**src/rtl/unary_add_driver_1_10.sv**
```systemverilog
// unary_add_driver_1_10
//
// Binary-side driver for a W-bit unary adder. Accepts an operand pair over a
// valid/ready handshake and serialises both operands into left-aligned unary
// streams on A/B (accumulate phase). It then inserts one gap cycle and drains
// the adder (write phase), counting the returned dout pulses. The result is
// presented as {carry, count} on a result handshake.
//
// Optional feature (macro UNARY_DRV_CHECK_EN): keeps a binary reference sum
// and raises a sticky chk_err when the drained result disagrees with it.
// When the macro is undefined, chk_err is tied to 0.
//
// Ports:
//   clk, rst        - clock (rising edge), synchronous active-high reset
//   op_valid/ready  - operand handshake; op_ready is high only in IDLE
//   op_a, op_b      - W-bit binary operands
//   A, B            - unary operand streams to the adder
//   en              - adder enable
//   read_or_write   - 0 = accumulate phase, 1 = drain phase
//   dout            - adder drain stream (one cycle of pipeline latency)
//   C               - adder registered overflow flag
//   res_valid/ready - result handshake; res_sum held until taken
//   res_sum         - W+1-bit binary sum {carry, drained count}
//   chk_err         - sticky self-check mismatch flag
module unary_add_driver_1_10 #(
    parameter int unsigned W = 10
) (
    input  logic         clk,
    input  logic         rst,
    input  logic         op_valid,
    output logic         op_ready,
    input  logic [W-1:0] op_a,
    input  logic [W-1:0] op_b,
    output logic         A,
    output logic         B,
    output logic         en,
    output logic         read_or_write,
    input  logic         dout,
    input  logic         C,
    output logic         res_valid,
    input  logic         res_ready,
    output logic [W:0]   res_sum,
    output logic         chk_err
);

    typedef enum logic [2:0] {StIdle, StRead, StGap, StWrite, StDone} state_e;

    state_e       state;
    logic [W-1:0] a_q;
    logic [W-1:0] b_q;
    logic [W-1:0] len_q;
    logic [W-1:0] k_q;
    logic [W-1:0] cnt_q;
    logic         carry_q;
    logic         first_q;

    logic [W-1:0] k_next;
    logic [W-1:0] len_new;
    logic [W:0]   drained_sum;
    logic         done_load;

    assign k_next      = k_q + W'(1);
    assign len_new     = (op_a >= op_b) ? op_a : op_b;
    assign drained_sum = {carry_q, cnt_q};
    // Drain ends on the first low dout after the ignored latency cycle.
    assign done_load   = (state == StWrite) && !first_q && !dout;

    always_ff @(posedge clk) begin
        if (rst) begin
            state         <= StIdle;
            op_ready      <= 1'b0;
            A             <= 1'b0;
            B             <= 1'b0;
            en            <= 1'b0;
            read_or_write <= 1'b0;
            res_valid     <= 1'b0;
            res_sum       <= '0;
            a_q           <= '0;
            b_q           <= '0;
            len_q         <= '0;
            k_q           <= '0;
            cnt_q         <= '0;
            carry_q       <= 1'b0;
            first_q       <= 1'b0;
        end else begin
            case (state)
                StIdle: begin
                    // op_ready comes up one cycle after reset releases.
                    if (!op_ready) begin
                        op_ready <= 1'b1;
                    end else if (op_valid) begin
                        op_ready      <= 1'b0;
                        a_q           <= op_a;
                        b_q           <= op_b;
                        len_q         <= len_new;
                        k_q           <= '0;
                        cnt_q         <= '0;
                        carry_q       <= 1'b0;
                        en            <= 1'b1;
                        read_or_write <= 1'b0;
                        if (len_new != '0) begin
                            state <= StRead;
                            A     <= (op_a != '0);
                            B     <= (op_b != '0);
                        end else begin
                            state <= StGap;
                            A     <= 1'b0;
                            B     <= 1'b0;
                        end
                    end
                end
                StRead: begin
                    carry_q <= carry_q | C;
                    k_q     <= k_next;
                    if (k_next == len_q) begin
                        state <= StGap;
                        A     <= 1'b0;
                        B     <= 1'b0;
                    end else begin
                        A <= (k_next < a_q);
                        B <= (k_next < b_q);
                    end
                end
                StGap: begin
                    // Gap lets the adder's registered C catch the last increment.
                    carry_q       <= carry_q | C;
                    state         <= StWrite;
                    read_or_write <= 1'b1;
                    first_q       <= 1'b1;
                end
                StWrite: begin
                    if (first_q) begin
                        first_q <= 1'b0;
                        carry_q <= carry_q | C;
                    end else if (dout) begin
                        cnt_q <= cnt_q + W'(1);
                    end else begin
                        en            <= 1'b0;
                        read_or_write <= 1'b0;
                        res_sum       <= drained_sum;
                        res_valid     <= 1'b1;
                        state         <= StDone;
                    end
                end
                StDone: begin
                    if (res_ready) begin
                        res_valid <= 1'b0;
                        op_ready  <= 1'b1;
                        state     <= StIdle;
                    end
                end
                default: begin
                    state <= StIdle;
                end
            endcase
        end
    end

`ifdef UNARY_DRV_CHECK_EN
    logic [W:0] ref_q;

    always_ff @(posedge clk) begin
        if (rst) begin
            ref_q   <= '0;
            chk_err <= 1'b0;
        end else begin
            if (state == StIdle && op_ready && op_valid) begin
                ref_q <= {1'b0, op_a} + {1'b0, op_b};
            end
            if (done_load && (drained_sum != ref_q)) begin
                chk_err <= 1'b1;
            end
        end
    end
`else
    logic unused_done_load;
    assign unused_done_load = done_load;
    assign chk_err          = 1'b0;
`endif

endmodule

```
**config.mk**
```make
export PLATFORM = asap7
export DESIGN_NAME = unary_add_driver_1_10
export DESIGN_NICKNAME = d
export VERILOG_FILES = /design/src/rtl/unary_add_driver_1_10.sv
export SDC_FILE = /design/constraint.sdc
export NUM_CORES = 1
export LEC_CHECK = 0
export BUFFER_PORTS_ARGS = -buffer_cell BUFx2_ASAP7_75t_R
export CORE_ASPECT_RATIO = 0.5
export CORE_MARGIN = 1
export CORE_UTILIZATION = 56
export CORNER = TC
export CTS_CLUSTER_SIZE = 14
export DETAILED_ROUTE_END_ITERATION = 12
export PLACE_DENSITY = 0.77
export SYNTH_ARGS = -nofsm -noshare
export SYNTH_HDL_FRONTEND = slang
export SYNTH_SLANG_ARGS = --single-unit
```
**constraint.sdc**
```tcl
# times in ps, capacitances in fF
create_clock -name clk -period 450 [get_ports clk]
set_clock_uncertainty 5 [all_clocks]
set_input_delay 90 -clock clk [delete_from_list [all_inputs] [get_ports clk]]
set_output_delay 90 -clock clk [all_outputs]
set_load 1 [all_outputs]
```
After elaboration in Yosys (flattened, before gate mapping):

Index checks and enable logic that the tools add are counted.

* register bits: 72
* output and inout port bits: 18
* bits of input ports: 26
* logic and storage cells: 102

* add/subtract/negate cells: 2
* bitwise gates (word level): 3
* reductions and logical operators: 22
* magnitude comparators: 3
* multiplexer cells: 44
* eq/ne operators: 13

Operators by type and width (number)
* 2-to-1 mux 10 bit: 5
* case mux 10 bit (2 select lines): 2
* nonzero test 10 bit: 3
* 2-to-1 mux 1 bit: 21
* adder 10 x 1 -> 10 bit (second input constant): 2
* less-than comparator 10 bit: 2
* 2-to-1 mux 3 bit: 6
* inequality test 2 bit (second input constant): 8
* case mux 3 bit (5 select lines): 1
* AND reduction 5 bit: 3
* case mux 1 bit (2 select lines): 6
* equality test 10 bit: 1
* >= comparator 10 bit: 1
* nonzero test 2 bit: 5
* AND reduction 3 bit: 3
* AND reduction 4 bit: 2
* equality test 3 x 2 -> 1 bit (second input constant): 2
* case mux 1 bit (3 select lines): 2
* AND reduction 6 bit: 1
* nonzero test 3 bit: 2
* equality test 3 x 1 -> 1 bit (second input constant): 1
* equality test 3 bit (second input constant): 1
* logical NOT 3 bit: 1
* 2-to-1 mux 2 bit: 1
* 4 further kinds: 5

Depth between registers and ports, before layout:

Gate-level depths: netlist (run 1).

* depth in word-level cells: 7
* depth in mapped cells: 10
* mapped depth without buffers: 8

Worst setup path before layout (run 1):

OpenSTA, ideal clock, no wires.

* path kind: reg2reg
* start: register k_q[4]
* end: register state[1]
* required time: 423.7 ps
* library setup time: 21.3 ps
* clock period less this slack: 391.8 ps
* path buffers: 1
* cell stages (with the launch flop): 10
* data arrival time: 365.5 ps
* slack: 58.2 ps
* cells stage by stage: DFFHQNx1 -> OR5x1 -> BUFx6f -> OR3x2 -> AO32x1 -> OR4x1 -> OR5x1 -> AO21x1 -> AO21x1 -> AOI221x1

* cells in the longest elaborated chain, start to end: 4

Ends and longest elaborated chain
* start: declaration: RTL line 52 `logic [W-1:0] k_q;`
* start signal: assignment: RTL line 114 `k_q <= k_next;`
* adder 10 x 1 -> 10 bit: RTL line 62 `assign k_next = k_q + W'(1);`
* equality test 10 bit: RTL line 115 `if (k_next == len_q) begin`
* inequality test 2 bit (no line)
* AND reduction 6 bit (no line)
* end signal: assignment: RTL line 70 `state <= StIdle;`
* end signal: assignment: RTL line 116 `state <= StGap;`
* end signal: assignment: RTL line 127 `state <= StWrite;`
* end: declaration: RTL line 48 `state_e state;`

Every way passes these cells.
A chain may end at the register's enable or synchronous reset.

Final worst setup path (run 1):

Same ends and word-level chain as after synthesis.

==> flow_summary_export.csv, run 1 <==
group,metric,value,unit
detailed_routing,dr.pass1.iters,4,
critical_path,worstPathArrival,444,ps
hold_path,whs_path_depth,3,
timing,hold_viol,0,
detailed_routing,antenna_left,0,
global_routing,grt_pass1_wl,1958,um
critical_path,cp_top_family,"simple AND/OR/NAND/NOR gates",
hold_path,hold_path_class,"in2reg",
detailed_routing,wl_m4,131,um
synth,syn-num-nets,533,
clock_tree,clkTransAtPathRegs,27,ps
floorplan,rows,27,
placement,globalplace.congestion,0.5847,
detailed_routing,vias,4652,
cells_and_area,layout.nets,567,
critical_path,slowest_delay,74,ps
hold_path,hp-start,"C",
clock_tree,insertion_delay,65,ps
critical_path,path_buf_inv,0,
critical_path,reg2reg_slack,52,ps
critical_path,crit_path_end_kind,"flip-flop",
clock_tree,cts_buffers,9,
timing,finalCritPeriodShare,0.8842,
placement,pre_cts_slack,52.74,ps
pwr,p_per_area,12470,nW/um^2
critical_path,crit_required,496,ps
detailed_routing,via_per_inst,7.753,
detailed_routing,wl_per_cell,2.058,um
detailed_routing,routed-wl-m3,549,um
critical_path,slowest_stage,"DFFHQNx1",
floorplan,dieArea,162.2,sq um
cells_and_area,drive_above_1_share,0.4304,
cells_and_area,layout_common_cells,"DFFHQNx1, NAND2x1, OA211x2",
clock_tree,cts_resized,0,
synth,synthFlopType,"DFFHQNx1",
clock_tree,clock-sinks,72,
critical_path,rr_worst_depth,8,
critical_path,worstPathMaxFanout,6,
synth,syn_area_per_cell,0.1250,sq um
detailed_routing,first_iter_violations,136,
timing,maxSlewHeadroom,0.5571,
global_routing,grt_overflow,0,
placement,dp_hpwl,913.3,um
synth,yosysWarnings,1,
synth,synth_area,63.35,sq um
floorplan,die_w,17.04,um
hold_path,min_to,"carry_q",
timing,period_needed,397.9,ps
cells_and_area,final_common_cell,"DFFHQNx1",
timing,rsz0062_at_grt,"false",
timing,setup_viol,0,
global_routing,grt_pass1_vias,4164,
clock_tree,cts_root_buf,"BUFx4",
clock_tree,clockBufferDepth,2,
cells_and_area,final_cells,600,
floorplan,fp.coreArea,109.4,sq um
clock_tree,h-tree-depth,3,
clock_tree,cts_tree,"done",
run,cap_violations,0,
synth,ys_ff_latch,72,
outcome,status,"complete, no violations",
synth,syn_inst,507,
detailed_routing,wl_m2,523,um
critical_path,reg2reg_to,"state[1]",
critical_path,crit-reg2reg-launch,"k_q[4]",
placement,port_buffers,42,
synth,async_flop_share,0,
timing,clock.fmax,2513,MHz
timing,maxSlewViolCount,0,
clock_tree,cts_hold_buffers,0,
pwr,power,860.7,uW
pwr,p_leak,65.49,nW
timing,final.setup.tns,0,ps
pwr,peakVddDrop,0.003224,V
timing,setup_slack,52.11,ps
clock_tree,postCtsSetupBuffers,0,
global_routing,grt_max_degree,23,
critical_path,path_class,"reg2reg",
timing,worst_pin_slew,141.7,ps
floorplan,die_h,9.521,um
detailed_routing,drc,0,
floorplan,start_util,0.5789,
cells_and_area,antenna_cells,0,
critical_path,start_kind,"flip-flop",
synth,ys_seq_area_frac,0.3314,
placement,placedCellCount,584,
floorplan,num_io_pins,44,
synth,ys_types,42,
detailed_routing,wl,1235,um
global_routing,grt.total_usage,0.09519,
critical_path,crit_chain,"OR5x1 -> OR3x2 -> AO32x1 -> OR4x1 -> OR5x1 -> AO21x1 -> AO21x1 -> AOI221x1",
cells_and_area,syn2layout_area_growth,8.953,%
synthesized netlist by cell type (6+ instances only):
cell type / instances / area share
XNOR2x2: 15 / 0.038
NAND2x1: 54 / 0.075
BUFx2: 24 / 0.028
INVx1: 50 / 0.035
AND2x2: 30 / 0.041
OR3x1: 31 / 0.043
OA211x2: 52 / 0.096
NOR2x1: 16 / 0.022
DFFHQNx1: 72 / 0.33
AO21x1: 24 / 0.033
OR4x1: 7 / 0.011
XOR2x2: 11 / 0.028
AND3x1: 17 / 0.023
OA21x2: 27 / 0.043
OR2x2: 17 / 0.023
AOI21x1: 7 / 0.013
OR5x1: 6 / 0.011
worst register-to-register path, stage delays in order (launching register included):
cell and delay, ps:
DFFHQNx1 74, OR5x1 64, OR3x2 47, AO32x1 36, OR4x1 36, OR5x1 57
AO21x1 29, AO21x1 23, AOI221x1 15
per-stage QoR:
stage | area (sq um) | hold WS, ps | util
after floorplan | 63.35 | 61.09 | -
after global placement | 66.53 | 64.08 | 0.6079
after detailed placement | 66.53 | 63.86 | 0.6079
after CTS | 69.02 | 52.67 | 0.6307
after global routing | 69.02 | 51.14 | 0.6307
final | 69.02 | 53.85 | 0.6307
report_power, final:
part	leakage [nW]	total, mW	internal [mW]	switching (mW)
combinational	46.5	0.381	0.198	0.182
clock	3.11	0.166	0.0868	0.0794
sequential	15.9	0.314	0.272	0.0423
total	65.5	0.861	0.557	0.304
state kept, by name (all words and copies together), names as in the netlist, 3 cells and up:
name,count
state,3
len_q,10
res_sum,11
a_q,10
cnt_q,10
k_q,10
b_q,10
worst max-delay path by stage:
stage / cells after the start / to / slack [ps] / startpoint
final: 8 / state[1] / 52 / k_q[4]
after global placement: 8 / state[1] / 57 / k_q[4]
after global routing: 8 / state[1] / 45 / k_q[4]
after detailed placement: 8 / state[1] / 53 / k_q[4]
after CTS: 8 / state[1] / 52 / k_q[4]
after floorplan: 9 / state[1] / 58 / k_q[4]
cell families after synthesis:
family | Yosys count | synth area share
fa+ha+maj | 4 | 0.008285
other cells | 1 | 0.0006904
compound gates | 141 | 0.2614
simple gates | 184 | 0.2610
buf+inv | 79 | 0.07135
xor+xnor | 26 | 0.06582
flops | 72 | 0.3314
routing by layer:
layer | vias up | global-route usage | part of all wire
M1 | 1842 | - | -
M6 | 0 | 0 | 0
M5 | 0 | 0.02325 | 0.025
M3 | 259 | 0.1732 | 0.44
M4 | 38 | 0.03525 | 0.11
M7 | - | 0 | 0
M2 | 2513 | 0.2326 | 0.42
final cells by class:
cell class | instances | area, sq um
Fill cell | 579 | 40.42
Multi-Input combinational cell | 355 | 37.79
Sequential cell | 72 | 21.00
Timing Repair Buffer | 52 | 3.937
Inverter | 50 | 2.187
Clock buffer | 11 | 1.793
Tap cell | 54 | 1.575
Clock inverter | 5 | 0.6998
Tie cell | 1 | 0.04374
Note: power is estimated with default switching activity, not from simulation.
==> inputs of run 2 (changes only) <==
--- a/config.mk
+++ b/config.mk
@@ -6,13 +6,14 @@
 export NUM_CORES = 1
 export LEC_CHECK = 0
 export BUFFER_PORTS_ARGS = -buffer_cell BUFx2_ASAP7_75t_R
+export CAP_MARGIN = 20
 export CORE_ASPECT_RATIO = 0.5
 export CORE_MARGIN = 1
-export CORE_UTILIZATION = 56
+export CORE_UTILIZATION = 40
 export CORNER = TC
 export CTS_CLUSTER_SIZE = 14
 export DETAILED_ROUTE_END_ITERATION = 12
-export PLACE_DENSITY = 0.77
+export REMOVE_ABC_BUFFERS = 1
 export SYNTH_ARGS = -nofsm -noshare
 export SYNTH_HDL_FRONTEND = slang
 export SYNTH_SLANG_ARGS = --single-unit
==> flow_summary_export.csv, run 2 (synthesized netlist as in run 1, its figures left out) <==
group,metric,value,unit
placement,placedCellCount,592,
detailed_routing,wl,1318,um
critical_path,worstPathMaxFanout,11,
timing,finalCritPeriodShare,0.8906,
timing,whs,54.43,ps
clock_tree,h-tree-depth,3,
global_routing,grt_overflow,0,
cells_and_area,syn2layout_area_growth,10.29,%
timing,rsz0062_at_grt,"false",
hold_path,hold_path_class,"in2reg",
critical_path,path_class,"reg2reg",
global_routing,grt_util_m4,0.02339,
timing,setup_viol,0,
clock_tree,cts_resized,0,
timing,final.setup.tns,0,ps
critical_path,worstPathArrival,447,ps
cells_and_area,layout_common_cells,"DFFHQNx1, NAND2x1, OA211x2",
placement,pre_cts_slack,50.07,ps
detailed_routing,via_per_inst,7.559,
floorplan,dieArea,215.8,sq um
critical_path,crit_path_end_kind,"flip-flop",
pwr,power,907.2,uW
placement,port_buffers,42,
run,cap_violations,0,
floorplan,start_util,0.4127,
placement,globalplace.congestion,0.5344,
critical_path,reg2reg_slack,49,ps
clock_tree,cts_buffers,9,
detailed_routing,dr.pass1.iters,3,
timing,clock.fmax,2495,MHz
clock_tree,clock-sinks,72,
critical_path,worstSetupEndpoint,"state[1]",
timing,period_needed,400.8,ps
timing,maxSlewHeadroom,0.5828,
detailed_routing,wl_m2,684,um
critical_path,crit-reg2reg-launch,"k_q[0]",
detailed_routing,wl_m4,92,um
global_routing,grt_pass1_vias,4044,
critical_path,startpoint,"k_q[0]",
cells_and_area,fin_area,69.87,sq um
global_routing,gr-usage-m2,0.2121,
clock_tree,postCtsSetupBuffers,0,
floorplan,num_io_pins,44,
detailed_routing,routed-wl-m3,527,um
cells_and_area,antenna_cells,0,
placement,dp_hpwl,982.4,um
pwr,p_leak,66.93,nW
timing,maxSlewViolCount,0,
detailed_routing,wl_per_cell,2.168,um
timing,worst_pin_slew,133.5,ps
detailed_routing,drc,0,
floorplan,die_w,19.80,um
detailed_routing,antenna_left,0,
outcome,status,"complete, no violations",
timing,hold_viol,0,
cells_and_area,final_common_cell,"DFFHQNx1",
cells_and_area,drive_above_1_share,0.4283,
placement,placed_area,66.76,sq um
critical_path,crit_required,497,ps
cells_and_area,final_cells,608,
clock_tree,insertion_delay,64,ps
global_routing,grt.total_usage,0.07535,
clock_tree,cts_root_buf,"BUFx4",
detailed_routing,vias,4596,
critical_path,start_kind,"flip-flop",
cells_and_area,post-route-util,0.4552,
clock_tree,cts_tree,"done",
timing,setup_slack,49.25,ps
critical_path,rr_worst_depth,8,
cells_and_area,regMostFlops,"res_sum",
critical_path,reg2reg_to,"state[1]",
pwr,peakVddDrop,0.003272,V
global_routing,grt_pass1_wl,2075,um
floorplan,fp.coreArea,153.5,sq um
floorplan,rows,32,
floorplan,die_h,10.90,um
cells_and_area,largest_reg_flops,11,
global_routing,grt_busiest_layer,"M2",
global_routing,grt_util_m3,0.1207,
pwr,p_per_area,12980,nW/um^2
detailed_routing,first_iter_violations,120,
clock_tree,clockBufferDepth,2,
clock_tree,clkTransAtPathRegs,27,ps
global_routing,grt_max_degree,42,
cells_and_area,layout.nets,565,
clock_tree,cts_hold_buffers,0,
## run 2: cell count changes in the layout (fill, tap and decap cells not counted)
cell          previous run  this run
INVx5                    3         0
CKINVDCx5p33             1         0
BUFx24                   2         4
BUFx6f                   0         2
BUFx10                   0         1
INVx3                    1         0
BUFx4f                   0         1
BUFx3                   10         6
INVx6                    0         1
## run 2: how the worst min path moves through the flow
stage	startpoint	endpoint	slack, ps	cells after the start
finish	op_b[0]	b_q[0]	54	2
global route	op_b[0]	b_q[0]	51	2
CTS	op_b[4]	b_q[4]	52	2
detailed placement	carry_q	carry_q	63	2
global placement	carry_q	carry_q	63	2
floorplan	carry_q	carry_q	61	2
## run 2: power breakdown
group,leakage [nW],total [mW],internal (mW),switching (mW)
combinational,46.5,0.374,0.198,0.176
clock,4.54,0.215,0.139,0.0762
sequential,15.9,0.318,0.272,0.0464
## run 2: layout make-up
| class | count | area [sq um] |
|---|---|---|
| Sequential cell | 72 | 21.00 |
| Timing Repair Buffer | 50 | 3.878 |
| Fill cell | 778 | 83.63 |
| Clock inverter | 1 | 0.1166 |
| Tap cell | 64 | 1.866 |
| Clock buffer | 15 | 2.989 |
| Multi-Input combinational cell | 355 | 37.79 |
| Tie cell | 1 | 0.04374 |
| Inverter | 50 | 2.187 |
## run 2: critical path, cell delays in order, from the launching register on
cell	delay (ps)
DFFHQNx1	86
OR5x1	60
OR3x2	46
AO32x1	35
OR4x1	37
OR5x1	54
AO21x1	28
AO21x1	23
AOI221x1	14
## run 2: routing by layer
metal	share of wire	vias to the layer above
M7	0	-
M6	0	0
M5	0.011	0
M4	0.070	20
M3	0.40	207
M2	0.52	2531
M1	-	1838
==> inputs of run 3 (changes only) <==
--- a/config.mk
+++ b/config.mk
@@ -5,6 +5,7 @@
 export SDC_FILE = /design/constraint.sdc
 export NUM_CORES = 1
 export LEC_CHECK = 0
+export ABC_AREA = 1
 export BUFFER_PORTS_ARGS = -buffer_cell BUFx2_ASAP7_75t_R
 export CAP_MARGIN = 20
 export CORE_ASPECT_RATIO = 0.5
@@ -13,7 +14,9 @@
 export CORNER = TC
 export CTS_CLUSTER_SIZE = 14
 export DETAILED_ROUTE_END_ITERATION = 12
+export MAX_ROUTING_LAYER = M5
 export REMOVE_ABC_BUFFERS = 1
+export SKIP_LAST_GASP = 1
 export SYNTH_ARGS = -nofsm -noshare
 export SYNTH_HDL_FRONTEND = slang
 export SYNTH_SLANG_ARGS = --single-unit
==> flow_summary_export.csv, run 3 <==
group,metric,value,unit
outcome,status,"complete, no violations",
critical_path,path_buf_inv,0,
timing,setup_viol,0,
hold_path,hold_path_class,"in2reg",
placement,globalplace.congestion,0.6008,
critical_path,crit_required,496,ps
detailed_routing,wl_per_cell,1.980,um
critical_path,worstPathMaxFanout,7,
global_routing,grt_overflow,0,
synth,synthFlopType,"DFFHQNx1",
clock_tree,cts_root_buf,"BUFx4",
cells_and_area,drive_above_1_share,0.3123,
clock_tree,postCtsSetupBuffers,0,
synth,ys_ff_latch,72,
pwr,p_int,460.0,uW
critical_path,reg2reg_slack,69,ps
clock_tree,cts_hold_buffers,0,
timing,period_needed,380.7,ps
synth,yosysWarnings,1,
pwr,power,719.5,uW
synth,synth_area_leader_cell,"DFFHQNx1",
synth,async_flop_share,0,
global_routing,grt_max_degree,32,
detailed_routing,vias,4882,
critical_path,crit-reg2reg-launch,"k_q[0]",
cells_and_area,post-route-util,0.4452,
pwr,combPwrFrac,0.399,
timing,setup_slack,69.34,ps
floorplan,dieArea,234.6,sq um
pwr,clockPowerShare,0.217,
floorplan,num_io_pins,44,
detailed_routing,antenna_left,0,
synth,yosysMostFrequentCell,"INVx1",
critical_path,start_kind,"flip-flop",
clock_tree,cts_resized,0,
pwr,peakVddDrop,0.002888,V
clock_tree,clock-sinks,72,
detailed_routing,dr.pass1.iters,3,
timing,finalCritPeriodShare,0.8459,
timing,hold_viol,0,
critical_path,worstPathArrival,426,ps
critical_path,crit_path_end_kind,"flip-flop",
critical_path,cp_top_family,"simple AND/OR/NAND/NOR gates",
floorplan,fp.coreArea,171.0,sq um
cells_and_area,layout.nets,655,
floorplan,die_w,20.69,um
detailed_routing,via_per_inst,6.954,
timing,maxSlewHeadroom,0.6076,
synth,ys_types,36,
detailed_routing,first_iter_violations,77,
pwr,p_per_area,9450,nW/um^2
pwr,p_sw_frac,0.3605,
critical_path,slowest_delay,91,ps
global_routing,grt_pass1_wl,2229,um
hold_path,hp-start,"op_a[6]",
synth,synth_area_leaders,"DFFHQNx1, NAND2x1, OA21x2, AOI21x1, INVx1",
placement,placedCellCount,686,
floorplan,die_h,11.34,um
clock_tree,clockBufferDepth,2,
clock_tree,h-tree-depth,3,
critical_path,slowest_stage,"DFFHQNx1",
critical_path,rr_worst_depth,10,
synth,synth_area,69.84,sq um
floorplan,rows,34,
synth,syn_area_per_cell,0.1186,sq um
critical_path,crit_top_cell,"AOI21x1",
cells_and_area,antenna_cells,0,
placement,port_buffers,42,
timing,worst_pin_slew,125.6,ps
hold_path,min_to,"a_q[6]",
cells_and_area,fill_cells,899,
cells_and_area,layout_common_cells,"INVx1, NAND2x1, DFFHQNx1",
placement,dp_hpwl,1067,um
pwr,switchingPower,259.4,uW
cells_and_area,final_cells,702,
critical_path,crit_chain,"NOR3x2 -> NAND2x2 -> NOR3x2 -> XOR2x2 -> NAND2x1 -> AOI21x1 -> NAND3x1 -> AOI21x1 -> OAI21x1 -> AOI21x1",
timing,final.setup.tns,0,ps
clock_tree,cts_tree,"done",
detailed_routing,wl,1390,um
synth,synth.top_cell.area_share,0.3006,
pwr,p_leak,68.67,nW
global_routing,grt_pass1_vias,4629,
critical_path,reg2reg_to,"state[1]",
cells_and_area,regMostFlops,"res_sum",
synth,syn_inst,589,
cells_and_area,final_common_cell,"INVx1",
run,cap_violations,0,
hold_path,whs_path_depth,2,
clock_tree,cts_buffers,9,
pwr,p_seq_frac,0.383,
clock_tree,clkTransAtPathRegs,26,ps
cells_and_area,syn2layout_area_growth,9.019,%
timing,clock.fmax,2627,MHz
floorplan,start_util,0.4084,
timing,rsz0062_at_grt,"false",
critical_path,path_class,"reg2reg",
synth,ys_seq_area_frac,0.3006,
clock_tree,insertion_delay,64,ps
global_routing,grt.total_usage,0.09742,
timing,maxSlewViolCount,0,
synth,synth_top_cells_by_count,"INVx1, NAND2x1, DFFHQNx1",
detailed_routing,drc,0,
cells_and_area,largest_reg_flops,11,
placement,pre_cts_slack,48.47,ps
[run 3: cell types whose count changed after synthesis, moves of 8 or more]
cell,change
OR3x1,-28
XOR2x2,+10
OA211x2,-47
NAND3x1,+13
XNOR2x2,-12
AND2x2,-10
OAI21x1,+23
INVx1,+48
AO21x1,+8
OR2x2,-16
NAND2x1,+21
AOI21x1,+30
NOR2x1,+25
OA21x2,+33
[run 3: area by class of cell]
type / instances / area [sq um] / area share
Tie cell: 1 / 0.04374 / 0.0005745
Timing Repair Buffer: 49 / 3.732 / 0.04902
Sequential cell: 72 / 21.00 / 0.2758
Multi-Input combinational cell: 396 / 42.82 / 0.5624
Clock inverter: 2 / 0.1750 / 0.002298
Tap cell: 68 / 1.983 / 0.02604
Clock buffer: 14 / 1.954 / 0.02566
Inverter: 100 / 4.432 / 0.05822
[run 3: logic make-up after synthesis]
| group | synth area share |
|---|---|
| xor+xnor | 0.06013 |
| buf+inv | 0.08559 |
| simple gates | 0.2697 |
| compound gates | 0.2683 |
| fa+ha+maj | 0.01503 |
| flops | 0.3006 |
| other cells | 0.0006263 |
[run 3: per-layer routing]
layer,global-route usage,vias up,wire length (um),share of wire
M1,-,1980,-,-
M2,0.1759,2700,627,0.45
M3,0.1518,171,653,0.47
M4,0.01935,31,79,0.057
M5,0.01464,0,29,0.021
M6,-,0,0,0
M7,-,-,0,0
[run 3: worst max path at each step]
stage | from | endpoint | depth (start not counted)
global placement | op_b[2] | state[0] | 14
global route | k_q[0] | state[1] | 10
finish | k_q[0] | state[1] | 10
CTS | k_q[0] | state[1] | 10
floorplan | state[2] | len_q[4] | 6
detailed placement | op_b[1] | state[0] | 14
[run 3: power by group through the flow]
stage          Clock, mW  Sequential (mW)  Combinational [mW]
2_1_floorplan          0            0.281               0.240
3_3_place_gp           0            0.285               0.287
3_5_place_dp           0            0.285               0.287
4_1_cts            0.158            0.276               0.288
5_1_grt            0.164            0.278               0.302
6_report           0.156            0.276               0.287
[run 3: metrics by stage]
step | cell area [sq um] | hold slack, ps
finish | 76.14 | 47.23
global route | 76.14 | 43.31
CTS | 76.14 | 45.04
detailed placement | 74.01 | 48.39
global placement | 74.01 | 47.90
floorplan | 68.29 | 46.37
